### config.mk
export PLATFORM = asap7
export DESIGN_NAME = rally_flow_ctrl
export DESIGN_NICKNAME = d
export VERILOG_FILES = /design/src/rtl/rally_flow_ctrl_pkg.sv /design/src/rtl/rally_score_counter.sv /design/src/rtl/rally_flow_ctrl.sv
export SDC_FILE = /design/constraint.sdc
export NUM_CORES = 1
export LEC_CHECK = 0
export BUFFER_PORTS_ARGS = -buffer_cell BUFx4_ASAP7_75t_R
export CAP_MARGIN = 20
export CORE_MARGIN = 1
export CORE_UTILIZATION = 50
export CORNER = BC
export CTS_BUF_LIST = BUFx2_ASAP7_75t_R BUFx4_ASAP7_75t_R BUFx8_ASAP7_75t_R
export CTS_CLUSTER_DIAMETER = 25
export DETAILED_ROUTE_END_ITERATION = 8
export GPL_TIMING_DRIVEN = 0
export PLACE_DENSITY = 0.71
export SLEW_MARGIN = 20
export SYNTH_ARGS = -nofsm -noshare
export SYNTH_HDL_FRONTEND = slang
export SYNTH_SLANG_ARGS = --single-unit
### constraint.sdc
# times in ps, capacitances in fF
create_clock -name clk -period 490 [get_ports clk]
set_input_delay 49 -clock clk [delete_from_list [all_inputs] [get_ports clk]]
set_output_delay 49 -clock clk [all_outputs]
set_load 2 [all_outputs]
### src/rtl/rally_flow_ctrl_pkg.sv
// Shared match-flow definitions: game-state encoding seen by the ball stage,
// court geometry and side encoding.
package rally_flow_ctrl_pkg;

  typedef enum logic [1:0] {
    ST_START     = 2'd0,
    ST_WAIT_DROP = 2'd1,
    ST_IN_GAME   = 2'd2,
    ST_GAME_END  = 2'd3
  } game_state_e;

  localparam int VBUF_H  = 240;
  localparam int BALL_W  = 30;
  localparam int BALL_H  = 30;
  localparam int NET_X   = 160;
  localparam int NET_W   = 6;
  localparam int FLOOR_Y = VBUF_H - 20;

  localparam logic SIDE_PLAYER = 1'b0;
  localparam logic SIDE_NPC    = 1'b1;

endpackage

### src/rtl/rally_score_counter.sv
// One side's score: 4-bit counter with clear and increment, plus a flag that
// says the next increment reaches the winning score.
module rally_score_counter #(
  parameter int WIN_SCORE = 15
) (
  input  logic       clk,
  input  logic       reset_n,
  input  logic       clr_i,
  input  logic       inc_i,
  output logic [3:0] cnt_o,
  output logic       win_next_o
);

  logic [3:0] cnt_q, cnt_d;

  // Next count: clear takes priority over increment.
  always_comb begin
    cnt_d = cnt_q;
    if (clr_i)      cnt_d = '0;
    else if (inc_i) cnt_d = cnt_q + 4'd1;
  end

  // Score register, synchronous active-low reset.
  always_ff @(posedge clk) begin
    if (!reset_n) cnt_q <= '0;
    else          cnt_q <= cnt_d;
  end

  assign cnt_o      = cnt_q;
  // Computed at 5 bits so a WIN_SCORE of 15 compares without wrap.
  assign win_next_o = ({1'b0, cnt_q} + 5'd1) == 5'(WIN_SCORE);

endmodule

### src/rtl/rally_flow_ctrl.sv
// Match-flow controller: serve wait, landing detection, point award, score
// tracking and match end. All outputs come straight from registers.
module rally_flow_ctrl
  import rally_flow_ctrl_pkg::*;
#(
  parameter int WAIT_CYCLES = 50_000_000,
  parameter int ARM_CYCLES  = 2,
  parameter int WIN_SCORE   = 15
) (
  input  logic        clk,
  input  logic        reset_n,
  input  logic        start_btn,
  input  logic [11:0] Ball_X,
  input  logic [11:0] Ball_Y,
  output logic [1:0]  Game_state,
  output logic        who_win,
  output logic [3:0]  player_score,
  output logic [3:0]  npc_score,
  output logic        point_pulse,
  output logic        match_winner
);

  localparam int WAIT_W = (WAIT_CYCLES > 1) ? $clog2(WAIT_CYCLES) : 1;
  localparam int ARM_W  = (ARM_CYCLES > 0) ? $clog2(ARM_CYCLES + 1) : 1;

  game_state_e       state_q, state_d;
  logic [WAIT_W-1:0] wait_q, wait_d;
  logic [ARM_W-1:0]  arm_q, arm_d;
  logic              who_q, who_d;
  logic              win_q, win_d;
  logic              pulse_q, pulse_d;
  logic              start_q;

  logic        p_clr, p_inc, n_clr, n_inc;
  logic        p_win_next, n_win_next;
  logic [12:0] bottom, centre;
  logic        armed, landed, npc_half, start_rise;

  // Geometry is evaluated at 13 bits so large coordinates never wrap.
  assign bottom     = {1'b0, Ball_Y} + 13'(BALL_H);
  assign centre     = {1'b0, Ball_X} + 13'(BALL_W / 2);
  assign npc_half   = centre < 13'(NET_X + NET_W / 2);
  assign armed      = (arm_q == ARM_W'(ARM_CYCLES));
  assign landed     = armed && (bottom >= 13'(FLOOR_Y));
  assign start_rise = start_btn & ~start_q;

  rally_score_counter #(.WIN_SCORE(WIN_SCORE)) u_player (
    .clk        (clk),
    .reset_n    (reset_n),
    .clr_i      (p_clr),
    .inc_i      (p_inc),
    .cnt_o      (player_score),
    .win_next_o (p_win_next)
  );

  rally_score_counter #(.WIN_SCORE(WIN_SCORE)) u_npc (
    .clk        (clk),
    .reset_n    (reset_n),
    .clr_i      (n_clr),
    .inc_i      (n_inc),
    .cnt_o      (npc_score),
    .win_next_o (n_win_next)
  );

  // Next-state and point logic; a landing leaves IN_GAME in the same cycle,
  // so a held landing can only ever score once.
  always_comb begin
    state_d = state_q;
    wait_d  = wait_q;
    arm_d   = arm_q;
    who_d   = who_q;
    win_d   = win_q;
    pulse_d = 1'b0;
    p_clr   = 1'b0;
    p_inc   = 1'b0;
    n_clr   = 1'b0;
    n_inc   = 1'b0;
    case (state_q)
      ST_START, ST_GAME_END: begin
        if (start_rise) begin
          state_d = ST_WAIT_DROP;
          wait_d  = '0;
          who_d   = SIDE_PLAYER;
          p_clr   = 1'b1;
          n_clr   = 1'b1;
        end
      end
      ST_WAIT_DROP: begin
        if (wait_q == WAIT_W'(WAIT_CYCLES - 1)) begin
          state_d = ST_IN_GAME;
          wait_d  = '0;
          arm_d   = '0;
        end else begin
          wait_d = wait_q + 1'b1;
        end
      end
      ST_IN_GAME: begin
        if (!armed) arm_d = arm_q + 1'b1;
        if (landed) begin
          pulse_d = 1'b1;
          if (npc_half) begin
            p_inc = 1'b1;
            who_d = SIDE_PLAYER;
          end else begin
            n_inc = 1'b1;
            who_d = SIDE_NPC;
          end
          if (npc_half ? p_win_next : n_win_next) begin
            state_d = ST_GAME_END;
            win_d   = npc_half ? SIDE_PLAYER : SIDE_NPC;
          end else begin
            state_d = ST_WAIT_DROP;
            wait_d  = '0;
          end
        end
      end
      default: state_d = ST_START;
    endcase
  end

  // State and output registers; start_q resets high so a button held
  // through reset does not register as a press.
  always_ff @(posedge clk) begin
    if (!reset_n) begin
      state_q <= ST_START;
      wait_q  <= '0;
      arm_q   <= '0;
      who_q   <= SIDE_PLAYER;
      win_q   <= SIDE_PLAYER;
      pulse_q <= 1'b0;
      start_q <= 1'b1;
    end else begin
      state_q <= state_d;
      wait_q  <= wait_d;
      arm_q   <= arm_d;
      who_q   <= who_d;
      win_q   <= win_d;
      pulse_q <= pulse_d;
      start_q <= start_btn;
    end
  end

  assign Game_state   = state_q;
  assign who_win      = who_q;
  assign point_pulse  = pulse_q;
  assign match_winner = win_q;

endmodule

==> metrics.yaml, run 1 <==
route:
  drtIter0Drc: 52
  routed_via_density: 6.97
  post_drt_wl_per_cell_um: 1.81
  vias: 2627
  routed_wl_um: 681
  ant_nets: 0
  dr.pass1.iters: 4
  drc: 0
place:
  gp_congestion: 0.560
  dp_hpwl_um: 513
  place_inst: 369
  io_buffers: 35
cells_and_area:
  syn_to_final_growth_pct: 16.6
  drive_gt1_frac: 0.363
  num-fill-cells: 370
  postLayoutCoreUtil: 0.608
  antenna-diode-count: 0
  layout_commonest_cell: "DFFHQNx1"
  nets: 343
  layout.cells.non_filler: 377
  final_cell_mix: "DFFHQNx1 (42), BUFx4 (35), INVx1 (27)"
logic_synthesis:
  synth.top_cell.area_share: 0.346
  syn_area_um2: 35.4
  synthAdderAreaFrac: 0
  avgSynthCellArea_um2: 0.129
  synth_area_leaders: "DFFHQNx1 (35%), AOI221x1 (8.7%), OR3x1 (5.7%), NAND2x1 (4.7%), AND3x1 (4.5%)"
  yosysSeqAreaShare: 0.346
  synth_comb_area_leader: "simple AND/OR/NAND/NOR gates"
  synth-async-reset-ratio: 0
  yosysWarningCount: 1
  synth_xor_area_frac: 0.0227
  synthSimpleGateAreaFrac: 0.352
  syn_inst: 274
  synth_flop_cell: "DFFHQNx1"
  syn-num-nets: 301
  synth.distinct_cells: 36
  synth_top_cell_by_area: "DFFHQNx1"
  synth_compound_area_frac: 0.212
  synth-seq-cells: 42
setup_path:
  criticalPathCategory: "register to register"
  arrival_ps: 274
  startpoint_type: "register"
  crit_required_ps: 518
  cp_max_fo: 8
  cp-end-kind: "register"
die:
  coreArea_um2: 67.8
  initial_core_util: 0.522
  fp-row-count: 30
  die_width_um: 10.4
  die_h_um: 10.4
  die_area_um2: 108
  ioPinCount: 40
clock_network:
  clk_pin_slew_worst_paths_ps: 29
  clk_latency_ps: 41
  cts_buffers: 5
  hold_buffers: 0
  cts-root-buf: "BUFx2"
  htreeDepth: 2
  cts_tree: "done"
  cts_resized: 0
  clock-sinks: 42
  clockBufferDepth: 2
  cts_setup_buffers: 0
global_route:
  gr-usage-m4: 0.0366
  grt_pass1_wl_um: 1140
  globalRoute.busiestLayer: "M2"
  grt_pass1_vias: 2470
  grt_start_max_net_pins: 14
  m3_usage: 0.156
  gr-usage-m2: 0.176
  track_usage: 0.0796
  grt-ovfl-total: 0
sta:
  setup_violations: 0
  fin_crit_sh: 0.502
  hold_viol_final: 0
  finalSetupTns_ps: 0
  slew_headroom: 0.830
  worst_slew_pin_slew_ps: 54.4
  drv_slew: 0
  timing.fmax_mhz: 4070
  period_minus_slack_ps: 246
  rsz0062_at_grt: "false"
  clock_skew_ps: 4.08
  fin_hold_ws_ps: 27.6
flow_run:
  cap_violations: 0
outcome:
  outcome: "finished clean"
pwr:
  ir_worst_vdd_mv: 2.12
  p_leak_nw: 25.7
  power_density_nw_per_um2: 6510
hold_path:
  min_path_type: "input pin to register"
==> per-layer routing <==
metal  wire (um)  share of wire
M7             0              0
M6             0              0
M5            11          0.016
M4            66          0.097
M3           330           0.48
M2           272           0.40
==> power breakdown <==
part	switching [mW]	total [mW]	internal [mW]	leakage, nW
clock	0.0448	0.0613	0.0165	0.332
sequential	0.00383	0.137	0.133	6.90
combinational	0.0397	0.0703	0.0305	18.4
==> worst max-delay path: stages (launching register included) <==
cell and delay, ps:
DFFHQNx1 52, OR4x2 38, OR3x2 34, OR4x2 41
OR4x1 32, OR3x1 24, AOI221x1 11
==> cell usage after synthesis (3+ instances only) <==
master / instances
DFFHQNx1: 42
INVx1: 27
OR3x1: 23
NAND2x1: 19
AND3x1: 18
AOI221x1: 15
OA21x2: 15
OR4x1: 15
AND2x2: 13
OR2x2: 12
NOR2x1: 11
BUFx2: 8
AO21x1: 6
AND4x1: 5
AO32x1: 5
AO221x1: 4
OR4x2: 4
XNOR2x2: 4
NOR3x1: 3
OA211x2: 3
OAI21x1: 3
==> path summary, 6_finish.rpt <==
path	cells after the start	startpoint	slack [ps]	to
max	6	wait_q[2]	244	wait_q[23]
min	2	start_btn	28	start_q
max reg2reg	6	wait_q[2]	244	wait_q[23]
min reg2reg	1	wait_q[23]	41	wait_q[23]
==> flip-flops by register name (all words and copies together), names as in the netlist <==
register / cells
wait_q: 26
u_npc.cnt_o: 4
u_player.cnt_o: 4
Game_state: 2
arm_q: 2
match_winner: 1
point_pulse: 1
start_q: 1
who_win: 1
==> layout make-up <==
type | instances | area, um2 | share of cell area
flip-flops and latches | 42 | 12.2 | 0.297
well taps | 60 | 1.75 | 0.0424
clock buffers | 5 | 0.365 | 0.00884
plain buffers | 13 | 1.14 | 0.0276
inverters | 28 | 1.24 | 0.0300
multi-input cells | 191 | 20.7 | 0.503
clock inverters | 3 | 0.190 | 0.00460
repair buffers | 35 | 3.57 | 0.0866
==> kinds of logic after synthesis <==
| kind of cell | Yosys count |
|---|---|
| AND/OR/NAND/NOR | 132 |
| AO/OA/AOI/OAI | 54 |
| flip-flops | 42 |
| buffers and inverters | 41 |
| XOR/XNOR | 5 |
==> metrics by stage <==
step / power [mW] / setup slack (ps) / instance area, um2
2_1_floorplan: 0.197 / 258 / 35.4
3_3_place_gp: 0.212 / 233 / 40.7
3_5_place_dp: 0.213 / 232 / 40.7
4_1_cts: 0.270 / 246 / 41.2
5_1_grt: 0.276 / 240 / 41.2
6_report: 0.269 / 244 / 41.2
Note: power is estimated with default switching activity, not from simulation.
==> run 2, diff against run 1 <==
==> constraint.sdc (replaced) <==
# times in ps, capacitances in fF
create_clock -name clk -period 235 [get_ports clk]
set_input_delay 23.5 -clock clk [delete_from_list [all_inputs] [get_ports clk]]
set_output_delay 23.5 -clock clk [all_outputs]
set_load 2 [all_outputs]
==> metrics.yaml, run 2 (same netlist as run 1, synthesis figures left out) <==
route:
  routed_via_density: 6.97
  routed_wl_um: 686
  drtIter0Drc: 59
  post_drt_wl_per_cell_um: 1.79
  drc: 0
  ant_nets: 0
  dr.pass1.iters: 4
  vias: 2678
sta:
  setup_violations: 0
  hold_viol_final: 0
  period_minus_slack_ps: 229
  drv_slew: 0
  fin_crit_sh: 0.974
  setup_slack_ps: 6.05
  worst_slew_pin_slew_ps: 56.4
  timing.fmax_mhz: 4370
  clock_skew_ps: 4.16
  rsz0062_at_grt: "false"
  slew_headroom: 0.824
pwr:
  power_density_nw_per_um2: 13500
  ir_worst_vdd_mv: 4.46
  p_leak_nw: 26.9
global_route:
  grt_start_max_net_pins: 14
  track_usage: 0.0804
  grt-ovfl-total: 0
  grt_pass1_wl_um: 1150
  grt_pass1_vias: 2499
place:
  dp_slack_ps: -5.02
  gp_congestion: 0.560
  place_area_um2: 40.7
  dp_hpwl_um: 513
  io_buffers: 35
cells_and_area:
  top_register: "wait_q"
  largest_register_ff_count: 26
  drive_gt1_frac: 0.380
  antenna-diode-count: 0
  final_cell_mix: "DFFHQNx1 (42), BUFx4 (35), INVx1 (27)"
  layout_commonest_cell: "DFFHQNx1"
  nets: 350
  final_area_um2: 42.0
  postLayoutCoreUtil: 0.620
  syn_to_final_growth_pct: 18.8
setup_path:
  cp-end-kind: "register"
  startpoint_type: "register"
  crit_required_ps: 264
  criticalPathCategory: "register to register"
  arrival_ps: 258
  cp_max_fo: 8
  worst_path_largest_cell_delay_ps: 45
  slowest_stage: "DFFHQNx1"
  crit_chain: "OR4x2 > OR3x2 > OR2x2 > OR5x1 > OR3x1 > AOI221x1"
  path_buf_inv: 0
  cp_top_family: "simple AND/OR/NAND/NOR gates"
clock_network:
  clockBufferDepth: 2
  hold_buffers: 0
  cts-root-buf: "BUFx2"
  clk_latency_ps: 41
  clk_pin_slew_worst_paths_ps: 29
  clock-sinks: 42
  cts_buffers: 5
  cts_tree: "done"
  htreeDepth: 2
die:
  initial_core_util: 0.522
  die_h_um: 10.4
  die_area_um2: 108
  coreArea_um2: 67.8
  die_width_um: 10.4
  ioPinCount: 40
  fp-row-count: 30
hold_path:
  min_path_type: "input pin to register"
flow_run:
  cap_violations: 0
outcome:
  outcome: "finished clean"
run 2: changes by cell type in the layout (fill, tap and decap cells not counted), sizes merged:
cell | before | now
BUF | 53 | 60
run 2: area by class of cell:
cell class                      count  area, um2
Clock inverter                      3      0.190
Buffer                             13       1.17
Fill cell                         373       25.8
Sequential cell                    42       12.2
Clock buffer                        5      0.365
Tap cell                           60       1.75
Inverter                           28       1.24
Timing Repair Buffer               42       4.18
Multi-Input combinational cell    191       20.9
run 2: power by group:
part           switching [mW]  internal [mW]  leakage [nW]
registers             0.00725          0.278          6.90
logic                  0.0851         0.0692          19.7
clock network          0.0930         0.0344         0.332
run 2: metrics by stage:
stage               hold WS (ps)  TNS (ps)  power, mW  instances
floorplan                   28.7         0      0.410        274
global placement            39.5     -12.1      0.442        369
detailed placement          39.9     -21.3      0.443        369
CTS                         1.02         0      0.565        382
finish                      2.09         0      0.567        384
global route               0.495         0      0.583        384
run 2: path summary, 6_finish.rpt:
path	from	to	slack, ps	depth (start not counted)
max	wait_q[3]	wait_q[22]	6	6
min	start_btn	start_q	2	2
max reg2reg	wait_q[3]	wait_q[22]	6	6
min reg2reg	wait_q[23]	wait_q[23]	41	1
run 2: per-layer routing:
layer  share of wire  vias up  track usage  routed length (um)
M7                 0        -            0                   0
M6                 0        0            0                   0
M5             0.017        0       0.0196                  12
M4             0.099       11       0.0366                  68
M3              0.49      121        0.159                 338
M2              0.39     1452        0.176                 267
M1                 -     1094            -                   -
run 2: what timing repair did:
action	in CTS	in global routing
pin swaps	2	0
endpoints found under the setup margin	3	6
setup buffers	5	2
gates resized for setup	1	3
cloned	0	0
